This design was run with a modified .lib file in place of the original IHP SG13G2 PDK's. Gate delays, capacitances and power were changed (see the excerpt below), so these are not the results of the original IHP SG13G2. The PDK's .lef, .gds and wire RC files are unchanged.

`src/rtl/master_port.sv`:
```
`default_nettype none
// ============================================================================
// Module   : master_port
// Brief    : Device-side request port that wins the bus, shifts address and
//            write data out serially, and collects serial read data.
// Revision : 1.0  initial release
// ============================================================================

module master_port #(
    parameter int ADDR_WIDTH = 12,
    parameter int DATA_WIDTH = 8,   // must be >= 2
    parameter int TIMEOUT    = 64
) (
    input  logic                  clk,
    input  logic                  rst,
    input  logic                  dvalid,
    output logic                  dready,
    input  logic                  dmode,
    input  logic [ADDR_WIDTH-1:0] daddr,
    input  logic [DATA_WIDTH-1:0] dwdata,
    output logic [DATA_WIDTH-1:0] drdata,
    output logic                  ddone,
    output logic                  derror,
    output logic                  mbreq,
    input  logic                  mbgrant,
    output logic                  mwdata,
    output logic                  mmode,
    output logic                  mvalid,
    input  logic                  srdata,
    input  logic                  svalid,
    input  logic                  sready,
    input  logic                  ssplit
);

    localparam int SW = ADDR_WIDTH + DATA_WIDTH;
    localparam int CW = $clog2(SW + 1);
    localparam int TW = $clog2(TIMEOUT + 1);

    localparam logic [CW-1:0] c_ADDR_END = CW'(ADDR_WIDTH);
    localparam logic [CW-1:0] c_XFER_END = CW'(SW);
    localparam logic [CW-1:0] c_RD_LAST  = CW'(DATA_WIDTH - 1);
    localparam logic [TW-1:0] c_TO_LAST  = TW'(TIMEOUT - 1);

    typedef enum logic [2:0] {
        S_IDLE  = 3'd0,
        S_REQ   = 3'd1,
        S_START = 3'd2,
        S_ADDR  = 3'd3,
        S_WDATA = 3'd4,
        S_RWAIT = 3'd5,
        S_RDATA = 3'd6,
        S_WACK  = 3'd7
    } state_t;

    state_t                r_state;
    logic                  r_mode;
    logic [SW-1:0]         r_shift;
    logic [CW-1:0]         r_bcnt;
    logic [TW-1:0]         r_tcnt;
    logic [DATA_WIDTH-2:0] r_rbuf;
    logic [DATA_WIDTH-1:0] r_drdata;
    logic                  r_ddone;
    logic                  r_derror;
    logic                  r_mbreq;
    logic                  r_mvalid;
    logic                  r_mwdata;
    logic                  r_mmode;

    logic [DATA_WIDTH-1:0] w_rword;
    logic                  w_to_last;

    // Newest serial bit enters at the top so the first bit lands in bit 0.
    assign w_rword   = {srdata, r_rbuf};
    assign w_to_last = (r_tcnt == c_TO_LAST);

    always_ff @(posedge clk or posedge rst) begin
        if (rst) begin
            r_state  <= S_IDLE;
            r_mode   <= 1'b0;
            r_shift  <= '0;
            r_bcnt   <= '0;
            r_tcnt   <= '0;
            r_rbuf   <= '0;
            r_drdata <= '0;
            r_ddone  <= 1'b0;
            r_derror <= 1'b0;
            r_mbreq  <= 1'b0;
            r_mvalid <= 1'b0;
            r_mwdata <= 1'b0;
            r_mmode  <= 1'b0;
        end else if (r_ddone) begin
            // Completion cycle: release the bus one cycle after ddone.
            r_ddone  <= 1'b0;
            r_derror <= 1'b0;
            r_mbreq  <= 1'b0;
            r_state  <= S_IDLE;
        end else begin
            case (r_state)
                S_IDLE: begin
                    if (dvalid) begin
                        r_mode  <= dmode;
                        r_shift <= {dwdata, daddr};
                        r_mbreq <= 1'b1;
                        r_state <= S_REQ;
                    end
                end
                S_REQ: begin
                    if (mbgrant) begin
                        r_tcnt  <= '0;
                        r_state <= S_START;
                    end
                end
                S_START: begin
                    if (sready) begin
                        r_mvalid <= 1'b1;
                        r_mmode  <= r_mode;
                        r_mwdata <= r_shift[0];
                        r_shift  <= r_shift >> 1;
                        r_bcnt   <= CW'(1);
                        r_state  <= S_ADDR;
                    end else if (!ssplit) begin
                        if (w_to_last) begin
                            r_ddone  <= 1'b1;
                            r_derror <= 1'b1;
                        end else begin
                            r_tcnt <= r_tcnt + 1'b1;
                        end
                    end
                end
                S_ADDR: begin
                    if (r_bcnt == c_ADDR_END && !r_mode) begin
                        r_mvalid <= 1'b0;
                        r_mwdata <= 1'b0;
                        r_mmode  <= 1'b0;
                        r_tcnt   <= '0;
                        r_bcnt   <= '0;
                        r_state  <= S_RWAIT;
                    end else begin
                        r_mwdata <= r_shift[0];
                        r_shift  <= r_shift >> 1;
                        r_bcnt   <= r_bcnt + 1'b1;
                        if (r_bcnt == c_ADDR_END) begin
                            r_state <= S_WDATA;
                        end
                    end
                end
                S_WDATA: begin
                    if (r_bcnt == c_XFER_END) begin
                        r_mvalid <= 1'b0;
                        r_mwdata <= 1'b0;
                        r_mmode  <= 1'b0;
                        r_tcnt   <= '0;
                        r_bcnt   <= '0;
                        r_state  <= S_WACK;
                    end else begin
                        r_mwdata <= r_shift[0];
                        r_shift  <= r_shift >> 1;
                        r_bcnt   <= r_bcnt + 1'b1;
                    end
                end
                S_RWAIT: begin
                    if (svalid) begin
                        r_rbuf  <= w_rword[DATA_WIDTH-1:1];
                        r_bcnt  <= CW'(1);
                        r_state <= S_RDATA;
                    end else if (!ssplit) begin
                        if (w_to_last) begin
                            r_ddone  <= 1'b1;
                            r_derror <= 1'b1;
                        end else begin
                            r_tcnt <= r_tcnt + 1'b1;
                        end
                    end
                end
                S_RDATA: begin
                    if (svalid) begin
                        r_rbuf <= w_rword[DATA_WIDTH-1:1];
                        r_bcnt <= r_bcnt + 1'b1;
                        if (r_bcnt == c_RD_LAST) begin
                            r_drdata <= w_rword;
                            r_ddone  <= 1'b1;
                        end
                    end
                end
                S_WACK: begin
                    if (sready) begin
                        r_ddone <= 1'b1;
                    end else if (!ssplit) begin
                        if (w_to_last) begin
                            r_ddone  <= 1'b1;
                            r_derror <= 1'b1;
                        end else begin
                            r_tcnt <= r_tcnt + 1'b1;
                        end
                    end
                end
                default: r_state <= S_IDLE;
            endcase
        end
    end

    assign dready = (r_state == S_IDLE) && !rst;
    assign drdata = r_drdata;
    assign ddone  = r_ddone;
    assign derror = r_derror;
    assign mbreq  = r_mbreq;
    assign mwdata = r_mwdata;
    assign mmode  = r_mmode;
    assign mvalid = r_mvalid;

endmodule

`default_nettype wire

```
`config.mk`:
```
export PLATFORM = ihp-sg13g2
export DESIGN_NAME = master_port
export DESIGN_NICKNAME = d
export VERILOG_FILES = /design/src/rtl/master_port.sv
export SDC_FILE = /design/constraint.sdc
export NUM_CORES = 1
export LEC_CHECK = 0
export ABC_AREA = 0
export BUFFER_PORTS_ARGS = -buffer_cell sg13g2_buf_4
export CAP_MARGIN = 30
export CORE_MARGIN = 20
export CORE_UTILIZATION = 39
export CTS_BUF_LIST = sg13g2_buf_4 sg13g2_buf_8
export CTS_CLUSTER_SIZE = 5
export DETAILED_ROUTE_END_ITERATION = 8
export LIB_FILES = /design/modified/sg13g2_stdcell_typ_1p20V_25C.lib
export PLACE_DENSITY_LB_ADDON = 0.05
export SLEW_MARGIN = 40
export SYNTH_ARGS = -nofsm -noshare
export SYNTH_HDL_FRONTEND = slang
export SYNTH_SLANG_ARGS = --single-unit
```
`constraint.sdc`:
```
create_clock -name clk -period 2.9 [get_ports clk]
set_clock_uncertainty 0.2 [all_clocks]
set_input_delay 0.725 -clock clk [delete_from_list [all_inputs] [get_ports clk]]
set_output_delay 0.725 -clock clk [all_outputs]
set_load 0.005 [all_outputs]
```
`ihp-sg13g2_excerpts/config.mk`:
```
# Some lines of ihp-sg13g2/config.mk
# The design's config.mk overrides what is set with ?=.
export DONT_USE_CELLS += \
sg13g2_lgcp_1 \
sg13g2_sighold \
sg13g2_slgcp_1 \
sg13g2_dfrbp_2
export IO_PLACER_V ?= Metal2
export IO_PLACER_H ?= Metal3
export CORE_MARGIN ?= 17.5
export PLACE_DENSITY ?= 0.65
export MIN_ROUTING_LAYER    ?= Metal2
export MAX_ROUTING_LAYER    ?= Metal5
```
`ihp-sg13g2_excerpts/tech.lef`:
```
# Some lines of ihp-sg13g2/lef/sg13g2_tech.lef
LAYER Metal1
  TYPE ROUTING ;
  DIRECTION HORIZONTAL ;
  PITCH 0.42 ;
  WIDTH 0.16 ;
END Metal1
LAYER Metal2
  TYPE ROUTING ;
  DIRECTION VERTICAL ;
  PITCH 0.48 ;
  WIDTH 0.20 ;
END Metal2
LAYER Metal3
  TYPE ROUTING ;
  DIRECTION HORIZONTAL ;
  PITCH 0.42 ;
  WIDTH 0.20 ;
END Metal3
LAYER Metal4
  TYPE ROUTING ;
  DIRECTION VERTICAL ;
  PITCH 0.48 ;
  WIDTH 0.20 ;
END Metal4
LAYER Metal5
  TYPE ROUTING ;
  DIRECTION HORIZONTAL ;
  PITCH 0.42 ;
  WIDTH 0.20 ;
END Metal5
# Some lines of ihp-sg13g2/lef/sg13g2_stdcell.lef
SITE CoreSite
  CLASS CORE ;
  SIZE 0.48 BY 3.78 ;
END CoreSite
```
`ihp-sg13g2_excerpts/setRC.tcl`:
```
# Some lines of ihp-sg13g2/setRC.tcl
# Resistance in kohm and capacitance in pF, per um of wire. Final timing uses extracted values instead.
set_layer_rc -layer Metal2 -resistance 2.53519E-03 -capacitance 1.69121E-04
set_layer_rc -layer Metal3 -resistance 1.54329E-03 -capacitance 1.82832E-04
set_layer_rc -layer Metal4 -resistance 6.31424E-04 -capacitance 1.66454E-04
set_layer_rc -layer Metal5 -resistance 6.84051E-04 -capacitance 8.57431E-05
set_wire_rc -signal -resistance 2.07259E-03 -capacitance 1.73072E-04
set_wire_rc -clock -resistance 2.48603E-03 -capacitance 1.44812E-04
```
`ihp-sg13g2_excerpts/modified/cells.lib`:
```
/* Modified .lib (not the original IHP SG13G2 values) */
/* Excerpt of the modified library that the flow read. Cells: for some kinds of gate, the type with
   the most total area after synthesis of run 1. It also covers part of the worst setup path after
   layout of run 1. Delay tables are given for some arcs of that path, cut to the rows and columns
   near its slews and loads. The other tables are samples, cut to their first index points.
   Everything else is left out. */
/* /design/modified/sg13g2_stdcell_typ_1p20V_25C.lib (modified) */
library (sg13g2_stdcell_typ_1p20V_25C) {
  delay_model : table_lookup;
  capacitive_load_unit (1,pf);
  leakage_power_unit : "1pW";
  time_unit : "1ns";
  voltage_unit : "1V";
  nom_voltage : 1.2;
  power_lut_template (POWER_7x7ds1) {
    variable_1 : input_transition_time;
    variable_2 : total_output_net_capacitance;
  }
  lu_table_template (TIMING_DELAY_7x7ds1) {
    variable_1 : input_net_transition;
    variable_2 : total_output_net_capacitance;
  }
  power_lut_template (passive_POWER_7x1ds1) {
    variable_1 : input_transition_time;
  }
  cell (sg13g2_a21oi_1) {
    area : 9.072;
    cell_leakage_power : 83.5682;
    pin (Y) {
      direction : "output";
      function : "!((A1*A2)+B1)";
      timing () {
        related_pin : "A1";
        timing_sense : negative_unate;
        timing_type : combinational;
        cell_rise (TIMING_DELAY_7x7ds1) {
          index_1 ("0.0186, 0.0966");
          index_2 ("0.001, 0.0234");
          values ( \
            "0.0558231, 0.212657", \
            "0.0864509, 0.251283" \
          );
        }
      }
    }
    pin (A1) {
      direction : "input";
      capacitance : 0.00280295;
    }
    pin (A2) {
      direction : "input";
      capacitance : 0.00283603;
    }
    pin (B1) {
      direction : "input";
      capacitance : 0.00267681;
    }
  }
  cell (sg13g2_and2_1) {
    area : 9.072;
    cell_leakage_power : 104.584;
    pin (X) {
      direction : "output";
      function : "(A*B)";
      timing () {
        related_pin : "A";
        timing_sense : positive_unate;
        timing_type : combinational;
        cell_rise (TIMING_DELAY_7x7ds1) {
          index_1 ("0.0186, 0.0966, 0.174");
          index_2 ("0.001, 0.0234");
          values ( \
            "0.0735902, 0.149941", \
            "0.109321, 0.186752", \
            "0.132768, 0.211116" \
          );
        }
      }
    }
    pin (A) {
      direction : "input";
      capacitance : 0.00236458;
    }
    pin (B) {
      direction : "input";
      capacitance : 0.00235859;
    }
  }
  cell (sg13g2_buf_1) {
    area : 7.2576;
    cell_leakage_power : 80.5314;
    pin (X) {
      direction : "output";
      function : "A";
      timing () {
        related_pin : "A";
        timing_sense : positive_unate;
        timing_type : combinational;
        cell_fall (TIMING_DELAY_7x7ds1) {
          index_1 ("0.0186, 0.0966, 0.174, 0.3294");
          index_2 ("0.0234, 0.039, 0.0648, 0.108");
          values ( \
            "0.156442, 0.207022, 0.290244, 0.429412", \
            "0.206097, 0.256773, 0.340061, 0.479247", \
            "0.237023, 0.287857, 0.371367, 0.510496", \
            "0.282154, 0.33285, 0.416453, 0.555628" \
          );
        }
      }
    }
    pin (A) {
      direction : "input";
      capacitance : 0.00248973;
    }
  }
  cell (sg13g2_buf_4) {
    area : 14.5152;
    pin (X) {
      direction : "output";
      function : "A";
      timing () {
        related_pin : "A";
        timing_sense : positive_unate;
        timing_type : combinational;
        cell_rise (TIMING_DELAY_7x7ds1) {
          index_1 ("0.0186, 0.0966, 0.174");
          index_2 ("0.001, 0.0936, 0.156");
          values ( \
            "0.102751, 0.212384, 0.276216", \
            "0.163215, 0.274563, 0.338063", \
            "0.206, 0.320934, 0.384189" \
          );
        }
      }
    }
    pin (A) {
      direction : "input";
      capacitance : 0.00407237;
    }
  }
  cell (sg13g2_dfrbpq_1) {
    area : 48.9888;
    cell_leakage_power : 367.572;
    pin (Q) {
      direction : "output";
      function : "IQ";
      timing () {
        related_pin : "CLK";
        timing_sense : non_unate;
        timing_type : rising_edge;
        cell_fall (TIMING_DELAY_7x7ds1) {
          index_1 ("0.0186, 0.0966");
          index_2 ("0.001, 0.0234, 0.039");
          values ( \
            "0.217542, 0.294856, 0.343661", \
            "0.270571, 0.348063, 0.39706" \
          );
        }
      }
    }
    pin (CLK) {
      direction : "input";
      capacitance : 0.00307434;
      internal_power () {
        rise_power (passive_POWER_7x1ds1) {
          index_1 ("0.0186, 0.0966, 0.174");
          values ( \
            "0.0124829, 0.0120464, 0.0120762" \
          );
        }
      }
    }
    pin (D) {
      direction : "input";
      capacitance : 0.00157578;
    }
    pin (RESET_B) {
      direction : "input";
      capacitance : 0.00564619;
    }
    ff (IQ,IQN) {
      clear : "RESET_B'";
      clocked_on : "CLK";
      next_state : "D";
    }
  }
  cell (sg13g2_inv_1) {
    area : 5.4432;
    cell_leakage_power : 25.2013;
    pin (Y) {
      direction : "output";
      function : "!(A)";
      timing () {
        related_pin : "A";
        timing_sense : negative_unate;
        timing_type : combinational;
        cell_rise (TIMING_DELAY_7x7ds1) {
          index_1 ("0.0186, 0.0966");
          index_2 ("0.001, 0.0234, 0.039");
          values ( \
            "0.0189195, 0.0781051, 0.117886", \
            "0.0366467, 0.117189, 0.158555" \
          );
        }
      }
    }
    pin (A) {
      direction : "input";
      capacitance : 0.00283878;
    }
  }
  cell (sg13g2_mux2_1) {
    area : 18.144;
    cell_leakage_power : 113.316;
    pin (X) {
      direction : "output";
      function : "(!S*A0)+(S*A1)";
      timing () {
        related_pin : "A0";
        timing_sense : positive_unate;
        timing_type : combinational;
        cell_rise (TIMING_DELAY_7x7ds1) {
          index_1 ("0.0186, 0.0966");
          index_2 ("0.001, 0.0234, 0.039");
          values ( \
            "0.115088, 0.217964, 0.282628", \
            "0.166823, 0.270183, 0.334988" \
          );
        }
      }
      internal_power () {
        related_pin : "S";
        rise_power (POWER_7x7ds1) {
          index_1 ("0.0186, 0.0966");
          index_2 ("0.001, 0.0234");
          values ( \
            "0.00635374, 0.00662016", \
            "0.0062898, 0.00654271" \
          );
        }
      }
    }
    pin (A0) {
      direction : "input";
      capacitance : 0.00264152;
    }
    pin (A1) {
      direction : "input";
      capacitance : 0.00274038;
    }
    pin (S) {
      direction : "input";
      capacitance : 0.00479779;
    }
  }
  cell (sg13g2_nand2_1) {
    area : 7.2576;
    cell_leakage_power : 56.8719;
    pin (Y) {
      direction : "output";
      function : "!(A*B)";
      timing () {
        related_pin : "A";
        timing_sense : negative_unate;
        timing_type : combinational;
        cell_rise (TIMING_DELAY_7x7ds1) {
          index_1 ("0.0186, 0.0966, 0.174");
          index_2 ("0.001, 0.0234, 0.039");
          values ( \
            "0.0213549, 0.0816487, 0.12229", \
            "0.0410833, 0.121742, 0.163834", \
            "0.0509285, 0.15351, 0.200628" \
          );
        }
      }
    }
    pin (A) {
      direction : "input";
      capacitance : 0.00334768;
    }
    pin (B) {
      direction : "input";
      capacitance : 0.00345462;
    }
  }
  cell (sg13g2_nor2_1) {
    area : 7.2576;
    cell_leakage_power : 59.7049;
    pin (Y) {
      direction : "output";
      function : "!(A+B)";
    }
    pin (A) {
      direction : "input";
      capacitance : 0.00288865;
    }
    pin (B) {
      direction : "input";
      capacitance : 0.00277311;
    }
  }
  cell (sg13g2_nor3_1) {
    area : 9.072;
    pin (Y) {
      direction : "output";
      function : "!(A+B+C)";
      timing () {
        related_pin : "A";
        timing_sense : negative_unate;
        timing_type : combinational;
        cell_rise (TIMING_DELAY_7x7ds1) {
          index_1 ("0.0186, 0.0966, 0.174");
          index_2 ("0.001, 0.0234, 0.039");
          values ( \
            "0.0859786, 0.308674, 0.461599", \
            "0.114621, 0.339342, 0.492746", \
            "0.132016, 0.363645, 0.517289" \
          );
        }
      }
    }
    pin (A) {
      direction : "input";
      capacitance : 0.00286043;
    }
    pin (B) {
      direction : "input";
      capacitance : 0.00287115;
    }
    pin (C) {
      direction : "input";
      capacitance : 0.00275382;
    }
  }
  cell (sg13g2_o21ai_1) {
    area : 9.072;
    cell_leakage_power : 96.2464;
    pin (Y) {
      direction : "output";
      function : "!((A1+A2)*B1)";
      timing () {
        related_pin : "A1";
        timing_sense : negative_unate;
        timing_type : combinational;
        cell_rise (TIMING_DELAY_7x7ds1) {
          index_1 ("0.0186, 0.0966, 0.174");
          index_2 ("0.001, 0.0234");
          values ( \
            "0.0782046, 0.261644", \
            "0.111558, 0.299557", \
            "0.133244, 0.332005" \
          );
        }
      }
      internal_power () {
        related_pin : "B1";
        rise_power (POWER_7x7ds1) {
          index_1 ("0.0186, 0.0966, 0.174");
          index_2 ("0.001, 0.0234");
          values ( \
            "0.00127734, 0.0016647", \
            "0.00116167, 0.00148667", \
            "0.0012735, 0.00137757" \
          );
        }
      }
    }
    pin (A1) {
      direction : "input";
      capacitance : 0.00316926;
    }
    pin (A2) {
      direction : "input";
      capacitance : 0.00314016;
    }
    pin (B1) {
      direction : "input";
      capacitance : 0.00301705;
    }
  }
  cell (sg13g2_or4_1) {
    area : 14.5152;
    cell_leakage_power : 52.1258;
    pin (X) {
      direction : "output";
      function : "(A+B+C+D)";
      timing () {
        related_pin : "A";
        timing_sense : positive_unate;
        timing_type : combinational;
        cell_rise (TIMING_DELAY_7x7ds1) {
          index_1 ("0.0186, 0.0966, 0.174");
          index_2 ("0.001, 0.0234");
          values ( \
            "0.063497, 0.12896", \
            "0.103992, 0.169311", \
            "0.131975, 0.198455" \
          );
        }
      }
    }
    pin (A) {
      direction : "input";
      capacitance : 0.00263961;
    }
    pin (B) {
      direction : "input";
      capacitance : 0.00254709;
    }
    pin (C) {
      direction : "input";
      capacitance : 0.00251368;
    }
    pin (D) {
      direction : "input";
      capacitance : 0.00242994;
    }
  }
  cell (sg13g2_xor2_1) {
    area : 14.5152;
    cell_leakage_power : 73.9268;
    pin (X) {
      direction : "output";
      function : "(A^B)";
      timing () {
        related_pin : "A";
        timing_sense : non_unate;
        timing_type : combinational;
        cell_rise (TIMING_DELAY_7x7ds1) {
          index_1 ("0.0186, 0.0966");
          index_2 ("0.001, 0.0234");
          values ( \
            "0.0622498, 0.202107", \
            "0.09258, 0.237193" \
          );
        }
      }
    }
    pin (A) {
      direction : "input";
      capacitance : 0.00476857;
    }
    pin (B) {
      direction : "input";
      capacitance : 0.00426256;
    }
  }
}
```
(results with the modified .lib)
Word level (Yosys, flattened, before mapping). Index checks and enable logic that the tools add are counted.

Bits in registers: 57. Input bits: 29. Output and inout port bits: 15. Word-level logic and storage cells: 128.

$add $sub $neg: 2. Equal/unequal tests: 30. Mux-type cells: 56. Bitwise gates (word level): 1. Reduce and logical (&&, ||, !) cells: 26.

Operators with widths (number): 20-bit two-way mux (4); 20-bit one-hot mux with 4 select lines (1); 7-bit two-way mux (7); 7-bit one-hot mux with 5 select lines (1); 5-bit two-way mux (5); 5-bit one-hot mux with 5 select lines (1); 3-bit two-way mux (8); 1-bit two-way mux (23); 2-bit inequality test (second input constant) (11); 3-bit inequality test (second input constant) (6); 3-bit one-hot mux with 6 select lines (1); 7-bit AND reduction (2); 3-bit equality test (second input constant) (4); 3-bit AND reduction (4); 5-bit AND reduction (2); 5-bit nonzero test (2); 1-bit one-hot mux with 3 select lines (3); 7-bit by 1-bit adder with 7-bit output (second input constant) (1); 7-bit by 6-bit equality test with 1-bit output (second input constant) (1); 7-bit nonzero test (1); 3-bit by 2-bit equality test with 1-bit output (second input constant) (2); 6-bit AND reduction (1); 3-bit nonzero test (2); 5-bit by 1-bit adder with 5-bit output (second input constant) (1); 17 further kinds (21).

Longest topological paths before layout. Gate-level depths: netlist of run 1.

Depth in word-level cells: 6. Depth in mapped cells: 8. Mapped depth without buffers: 6.

Worst setup path before layout of run 1. OpenSTA, ideal clock, no wires.

Path kind: input-to-reg. Start point: input sready. End point: register r_shift[0]. Library setup time: 180 ps. Data arrival time: 1594 ps. Required time: 2520 ps. Path slack: 927 ps. Stages: 5. Buffers on the path: 1. Path through: o21ai_1 -> a21oi_1 -> o21ai_1 -> buf_2 -> mux2_1.

Longest elaborated chain between the ends: 2.

RTL lines: start: declaration (line 31) `input logic sready,`; 2-bit inequality test (no line); 6-bit AND reduction (no line); end signal: assignment (line 102) `r_shift <= {dwdata, daddr};`; end signal: assignment (line 118) `r_shift <= r_shift >> 1;`; end signal: assignment (line 140) `r_shift <= r_shift >> 1;`; end: declaration (line 57) `logic [SW-1:0] r_shift;`.

No other way between the ends. A chain may end at the register's enable or synchronous reset.

Worst setup path after layout of run 1.
Start point: register r_state[1]. End point: output dready.

Longest elaborated chain between the ends: 2.

RTL lines: start: declaration (line 55) `state_t r_state;`; start signal: assignment (line 78) `r_state <= S_IDLE;`; start signal: assignment (line 96) `r_state <= S_IDLE;`; start signal: assignment (line 104) `r_state <= S_REQ;`; 3-bit logical NOT (line 202) `assign dready = (r_state == S_IDLE) && !rst;`; 1-bit logical AND (line 202); end: declaration (line 17) `output logic dready,`.

No other way between the ends.

Cells and area after synthesis of run 1, for the excerpt's cell types.
Cells by type: dfrbpq_1 (number 57, area 2792.4 um2); mux2_1 (number 61, area 1106.8 um2); o21ai_1 (number 25, area 226.8 um2); a21oi_1 (number 18, area 163.3 um2); nor2_1 (number 17, area 123.4 um2); nand2_1 (number 14, area 101.6 um2); or4_1 (number 5, area 72.6 um2); inv_1 (number 13, area 70.8 um2); buf_1 (number 8, area 58.1 um2); and2_1 (number 6, area 54.4 um2); nor3_1 (number 4, area 36.3 um2); buf_4 (number 2, area 29.0 um2); xor2_1 (number 1, area 14.5 um2); other types (17) (number 48, area 527.9 um2); all cells (number 279, area 5377.8 um2).

Slew, load and delay along the final worst setup path of run 1. Extracted parasitics: loads include the wires, and delays are computed at the effective capacitance, not at the whole load.

Path kind: reg-to-output. Launch clock arrival: 0.5200 ns.

Arcs: dfrbpq_1 (pins CLK to Q, transitions rise to fall, input wire delay 0.0000 ns, input transition 0.0528 ns, load 0.0161 pF, arc delay 0.2928 ns); buf_1 (pins A to X, transitions fall to fall, input wire delay 0.0002 ns, input transition 0.0808 ns, load 0.0394 pF, arc delay 0.2478 ns); buf_1 (pins A to X, transitions fall to fall, input wire delay 0.0005 ns, input transition 0.1841 ns, load 0.0345 pF, arc delay 0.2759 ns); nor3_1 (pins A to Y, transitions fall to rise, input wire delay 0.0002 ns, input transition 0.1644 ns, load 0.0052 pF, arc delay 0.1732 ns); buf_4 (pins A to X, transitions rise to rise, input wire delay 0.0000 ns, input transition 0.1226 ns, load 0.0081 pF, arc delay 0.1863 ns).

Data arrival time: 1.6968 ns. Required time: 1.9750 ns. Path slack: 0.2782 ns.

(results with the modified .lib)
==> results of run 1 <==
-- final cells by class --
class | count | area, sq um
fill | 755 | 6770
sequential | 57 | 2790
multi-input combinational | 195 | 2390
timing repair buffer | 70 | 827
clock buffer | 17 | 392
inverter | 13 | 70.8
clock inverter | 7 | 38.1
-- cells in the mapped netlist (all sizes together) --
cell	number	area, sq um
nor2	18	134
or4	5	72.6
nor2b	6	61.7
xor2	1	14.5
nor3	4	36.3
a21o	1	12.7
and2	6	54.4
a221oi	4	58.1
o21ai	25	227
nand2b	3	27.2
mux2	61	1110
and3	4	50.8
or2	5	47.2
nand4	7	76.2
nor4	1	21.8
nand3b	2	25.4
and4	1	14.5
a21oi	18	163
a22oi	2	21.7
inv	13	70.8
nand3	7	63.5
dfrbpq	57	2790
nand2	14	102
buf	14	123
-- worst min path at each step --
| stage | endpoint | slack [ps] | cells past startpoint |
|---|---|---|---|
| after floorplan | r_tcnt[6]$_DFFE_PP0P_ | 150 | 1 |
| after global placement | r_tcnt[6]$_DFFE_PP0P_ | 170 | 1 |
| after detailed placement | r_tcnt[6]$_DFFE_PP0P_ | 160 | 1 |
| after CTS | r_tcnt[6]$_DFFE_PP0P_ | 180 | 1 |
| after global routing | r_tcnt[6]$_DFFE_PP0P_ | 190 | 1 |
| final | r_tcnt[6]$_DFFE_PP0P_ | 180 | 1 |
-- worst reg2reg max path, stage by stage (launching register included) --
cell      delay, ps
dfrbpq_1        350
nor2b_2         190
and2_1          140
nor2_1          410
buf_2           390
mux2_1          300
mux2_1          190
-- routing by layer --
layer   up-vias  share of wire, %  track usage, %
Metal1     1204                 -               -
Metal2     1013                51            12.7
Metal5        -                 0               0
Metal4        0              0.94               0
Metal3       21                49            9.63
-- flip-flops by register name (all words and copies together), names as in the netlist --
signal   count
r_shift     20
drdata       8
r_rbuf       7
r_tcnt       7
r_bcnt       5
r_state      3
ddone        1
derror       1
mbreq        1
mmode        1
mvalid       1
mwdata       1
r_mode       1
-- cells by family after synthesis --
kind of cell	count (synthesis)	share of synthesized area [%]
flip-flops	57	51.9
buffers and inverters	27	3.61
AND/OR/NAND/NOR	83	14.6
XOR/XNOR	1	0.270
AO/OA/AOI/OAI	50	8.97
multiplexers	61	20.6
-- through the flow --
stage	hold slack (ps)	power [W]	utilization (%)	setup WS (ps)
6_report	183	0.00311	49.0	278
3_5_place_dp	162	0.00241	45.8	525
5_1_grt	193	0.00327	49.0	181
2_1_floorplan	148	0.00222	-	584
4_1_cts	183	0.00313	49.0	268
3_3_place_gp	165	0.00242	45.8	555
-- report_power, final --
group / total, W / internal [W] / switching, W
Clock: 0.000712 / 0.000463 / 0.000249
Combinational: 0.000755 / 0.000385 / 0.000370
Sequential: 0.00164 / 0.00155 / 0.0000918
==> results.sh, run 1 <==
export IMPL_crit_top_cell="buf_1"
export IMPL_p_leak_nw=253
export IMPL_drt_metal2_wl_um=4670
export IMPL_syn_area_sq_mm=0.00538
export IMPL_clk_insertion_delay_late_ps=530
export IMPL_placed_area_sq_mm=0.00608
export IMPL_regToRegSetupSlack_ps=580
export IMPL_violations="max-fanout violations"
export IMPL_p_per_area_mw_per_mm2=477
export IMPL_final_area_sq_mm=0.00651
export IMPL_io_pins=44
export IMPL_seq_area_frac_synth_pct=51.9
export IMPL_ys_warn_count=1
export IMPL_post_cts_repair_setup_buffers=0
export IMPL_postSynthAreaPerCell_sq_um=19.3
export IMPL_cts_resized=0
export IMPL_routed_via_count=2238
export IMPL_cts_num_sinks=57
export IMPL_hold_viol_final=0
export IMPL_finalSetupTns_ps=0
export IMPL_firstDrtPassIters=4
export IMPL_fin_cells=359
export IMPL_startpoint_type="flip-flop"
export IMPL_grt_usage_pct=5.51
export IMPL_final_common_cell="mux2_1"
export IMPL_dp_cells=335
export IMPL_rsz0062_at_grt="no"
export IMPL_port_buffers=43
export IMPL_drc_errors=0
export IMPL_cpMaxStageDelayCell="dfrbpq_1"
export IMPL_path_clk_slew_ps=50
export IMPL_antenna_found_initial=0
export IMPL_critPathKind="reg -> out"
export IMPL_synth_cells=279
export IMPL_min_from="r_tcnt[6]$_DFFE_PP0P_"
export IMPL_worstRegToRegCells=6
export IMPL_coreArea_sq_mm=0.0133
export IMPL_drt_total_wl_um=9240
export IMPL_cp_required_ps=1980
export IMPL_startpoint="r_state[1]$_DFFE_PP0P_"
export IMPL_cts_root_buf="buf_4"
export IMPL_drive_gt1_share_pct=19.5
export IMPL_grt_pass1_vias=2482
export IMPL_worstSetupEndpointType="primary output"
export IMPL_gp_congestion=0.487
export IMPL_hp_class="reg -> reg"
export IMPL_period_share_pct=90.4
export IMPL_finalCriticalPeriod_ps=2620
export IMPL_status="finished with violations"
export IMPL_fanout_violations=1
export IMPL_cp_max_fo=8
export IMPL_dp_hpwl_um=7000
export IMPL_cts_tree="done"
export IMPL_cp_num_buf_inv=3
export IMPL_via_per_inst=6.23
export IMPL_fmax_ghz=0.381
export IMPL_cts_path_max_buffers=2
export IMPL_r2r_start="r_state[2]$_DFFE_PP0P_"
export IMPL_die_x_um=157
export IMPL_ir_worst_vdd_uv=4220
export IMPL_ys_ff_latch=57
export IMPL_grt_start_max_net_pins=17
export IMPL_drt_iter0_markers=94
export IMPL_start_util_pct=40.5
export IMPL_die_y_um=157
export IMPL_worst_pin_slew_ps=514
export IMPL_synth_distinct_cells=30
export IMPL_tap_cells=0
export IMPL_syn_nets=308
export IMPL_antenna_cells=0
export IMPL_syn_to_final_growth_pct=21.1
export IMPL_metal3_length_um=4480
export IMPL_path_depth=4
export IMPL_htreeDepth=4
export IMPL_path_cells="buf_1 -> buf_1 -> nor3_1 -> buf_4"
export IMPL_postCtsHoldBufs=0
export IMPL_dieArea_sq_mm=0.0248
export IMPL_path_delay_family="buffers and inverters"
export IMPL_slew_headroom_pct=79.5
export IMPL_final_cell_mix="61 x mux2_1, 57 x dfrbpq_1, 44 x buf_4"
export IMPL_grt_pass1_wl_um=15200
export IMPL_overflow=0
export IMPL_wl_metal4_um=87
export IMPL_nets=383
export IMPL_numCtsBuffers=17
export IMPL_r2r_end="r_shift[7]$_DFFE_PP0P_"
export IMPL_max_stage_delay_ps=290
export IMPL_wl_per_cell_um=25.7
export IMPL_postRouteAntennaNets=0
export IMPL_cp_arrival_ps=1700
export IMPL_placementRows=30
export IMPL_crit_end="dready"
export IMPL_setup_viol=0
export IMPL_maxSlewViolCount=0
export IMPL_maxCapViolCount=0
(Power assumes the default switching activity.)
==> run 2: changes to the inputs <==
Settings changed: ABC_AREA 0 to 1.
(results with the modified .lib)
==> run 2 against run 1 <==
Against the previous run:
- the run still ends with max-fanout violations unresolved
- global-route usage about the same
- clock-buffer cell count unchanged
- sequential share of layout area decreased by 1.6 points
- synthesized cell count increased by 50%
- utilization decreased by 1.1 points
- die area increased by 4.5%
- setup slack improved by 63 ps
- clock power about the same
- sequential power increased by 5%
- largest power group unchanged
- highest routed layer unchanged
==> results.sh, run 2 <==
export IMPL_antenna_cells=0
export IMPL_cp_arrival_ps=1630
export IMPL_dieArea_sq_mm=0.0259
export IMPL_max_stage_delay_ps=310
export IMPL_overflow=0
export IMPL_setup_viol=0
export IMPL_finalSetupTns_ps=0
export IMPL_violations="max-fanout violations"
export IMPL_dp_hpwl_um=7790
export IMPL_drive_gt1_share_pct=14.6
export IMPL_period_share_pct=88.2
export IMPL_grt_pass1_wl_um=16300
export IMPL_critPathKind="reg -> out"
export IMPL_maxSlewViolCount=0
export IMPL_p_per_area_mw_per_mm2=512
export IMPL_worstSetupEndpointType="primary output"
export IMPL_die_y_um=161
export IMPL_drt_total_wl_um=9840
export IMPL_nFillCells=886
export IMPL_final_cell_mix="150 x nand2_1, 63 x inv_1, 57 x dfrbpq_1"
export IMPL_path_cells="buf_1 -> nor2_2 -> nand2_1 -> inv_1 -> nand2_1 -> inv_1 -> buf_4"
export IMPL_synth_largest_area_cell="dfrbpq_1"
export IMPL_fanout_violations=1
export IMPL_start_util_pct=40.4
export IMPL_cts_path_max_buffers=2
export IMPL_grt_pass1_vias=2783
export IMPL_slew_headroom_pct=85.6
export IMPL_synth_top_area_share_pct=49.0
export IMPL_cts_num_sinks=57
export IMPL_startpoint_type="flip-flop"
export IMPL_tap_cells=0
export IMPL_syn_area_sq_mm=0.00570
export IMPL_nets=524
export IMPL_ir_worst_vdd_uv=9090
export IMPL_largest_reg_flops=20
export IMPL_final_critical_path_setup_slack_ps=341
export IMPL_ys_ff_latch=57
export IMPL_synth_common_cells="150 x nand2_1, 57 x dfrbpq_1, 56 x inv_1"
export IMPL_seq_area_frac_synth_pct=49.0
export IMPL_cts_tree="done"
export IMPL_cts_root_buf="buf_4"
export IMPL_dp_slack_ps=673
export IMPL_hold_viol_final=0
export IMPL_firstDrtPassIters=4
export IMPL_postRouteAntennaNets=0
export IMPL_clk_insertion_delay_late_ps=520
export IMPL_gp_congestion=0.512
export IMPL_p_leak_nw=269
export IMPL_dp_cells=476
export IMPL_die_x_um=161
export IMPL_fmax_ghz=0.391
export IMPL_htreeDepth=4
export IMPL_syn_to_final_growth_pct=18.6
export IMPL_syn_nets=448
export IMPL_grt_start_max_net_pins=17
export IMPL_grt_usage_pct=5.49
export IMPL_post_cts_repair_setup_buffers=0
export IMPL_postCtsHoldBufs=0
export IMPL_synth_most_common_cell="nand2_1"
export IMPL_cp_required_ps=1980
export IMPL_numCtsBuffers=17
export IMPL_hp_class="reg -> reg"
export IMPL_io_pins=44
export IMPL_fin_cells=500
export IMPL_coreArea_sq_mm=0.0141
export IMPL_cp_max_fo=5
export IMPL_final_common_cell="nand2_1"
export IMPL_maxCapViolCount=0
export IMPL_ys_warn_count=1
export IMPL_wl_per_cell_um=19.7
export IMPL_port_buffers=43
export IMPL_via_per_inst=5.34
export IMPL_finalCriticalPeriod_ps=2560
export IMPL_drc_errors=0
export IMPL_routed_via_count=2669
export IMPL_cts_resized=0
export IMPL_drt_iter0_markers=84
export IMPL_path_clk_slew_ps=50
export IMPL_synth_area_leaders="dfrbpq_1 49%, nand2_1 19%, o21ai_1 7.6%"
export IMPL_status="finished with violations"
export IMPL_synth_distinct_cells=25
export IMPL_largest_register="r_shift"
export IMPL_postSynthAreaPerCell_sq_um=13.6
export IMPL_antenna_found_initial=0
export IMPL_rsz0062_at_grt="no"
export IMPL_worst_pin_slew_ps=362
export IMPL_placementRows=31
export IMPL_synth_cells=419
export IMPL_cpMaxStageDelayCell="dfrbpq_1"
export IMPL_ys_flop_type="dfrbpq_1"
export IMPL_hold_slack_ps=193
-- run 2: cell type report --
type / count / area [sq um] / share of cell area [%]
flip-flops and latches: 57 / 2790 / 41.3
multi-input cells: 289 / 2390 / 35.3
repair buffers: 71 / 827 / 12.2
clock buffers: 17 / 392 / 5.80
inverters: 59 / 327 / 4.83
clock inverters: 7 / 38.1 / 0.563
-- run 2: final timing paths --
kind	start	to	slack [ps]	cells after the start
worst max-delay path	r_state[0]$_DFFE_PP0P_	dready	340	7
worst min-delay path	r_shift[6]$_DFFE_PP0P_	r_shift[6]$_DFFE_PP0P_	190	2
worst max register to register	r_state[1]$_DFFE_PP0P_	r_shift[18]$_DFFE_PP0P_	720	12
worst min register to register	r_shift[6]$_DFFE_PP0P_	r_shift[6]$_DFFE_PP0P_	190	2
max in group asynchronous	rst	r_shift[2]$_DFFE_PP0P_	1340	4
min in group asynchronous	rst	r_rbuf[3]$_DFFE_PP0P_	380	2
-- run 2: worst max-delay path: cells and delay by family (launching register included) --
kind / cells / cell delay (ps)
buffers and inverters: 4 / 510
and+or+nand+nor: 3 / 290
DFF: 1 / 310
-- run 2: logic make-up after synthesis --
| group | count (synthesis) | synth area share, % |
|---|---|---|
| flip-flops | 57 | 49.0 |
| AND/OR/NAND/NOR | 232 | 32.4 |
| buffers and inverters | 73 | 9.17 |
| XOR/XNOR | 4 | 1.02 |
| AO/OA/AOI/OAI | 53 | 8.43 |
-- run 2: per-layer routing --
metal,vias up,global-route usage [%],wire length [um]
Metal5,-,0,0
Metal3,23,9.82,4680
Metal1,1499,-,-
Metal2,1147,12.4,5080
Metal4,0,0,74
-- run 2: report_power, final --
part | internal [W] | switching, W | total (W)
Combinational | 0.000370 | 0.000665 | 0.00103
Clock | 0.000463 | 0.000250 | 0.000713
Sequential | 0.00161 | 0.000106 | 0.00172
-- run 2: through the flow --
| step | area (sq um) | utilization [%] | power (W) |
|---|---|---|---|
| after global placement | 6330 | 44.9 | 0.00278 |
| after floorplan | 5700 | - | 0.00257 |
| after CTS | 6760 | 47.9 | 0.00350 |
| final | 6760 | 47.9 | 0.00346 |
| after detailed placement | 6330 | 44.9 | 0.00278 |
| after global routing | 6760 | 47.9 | 0.00369 |
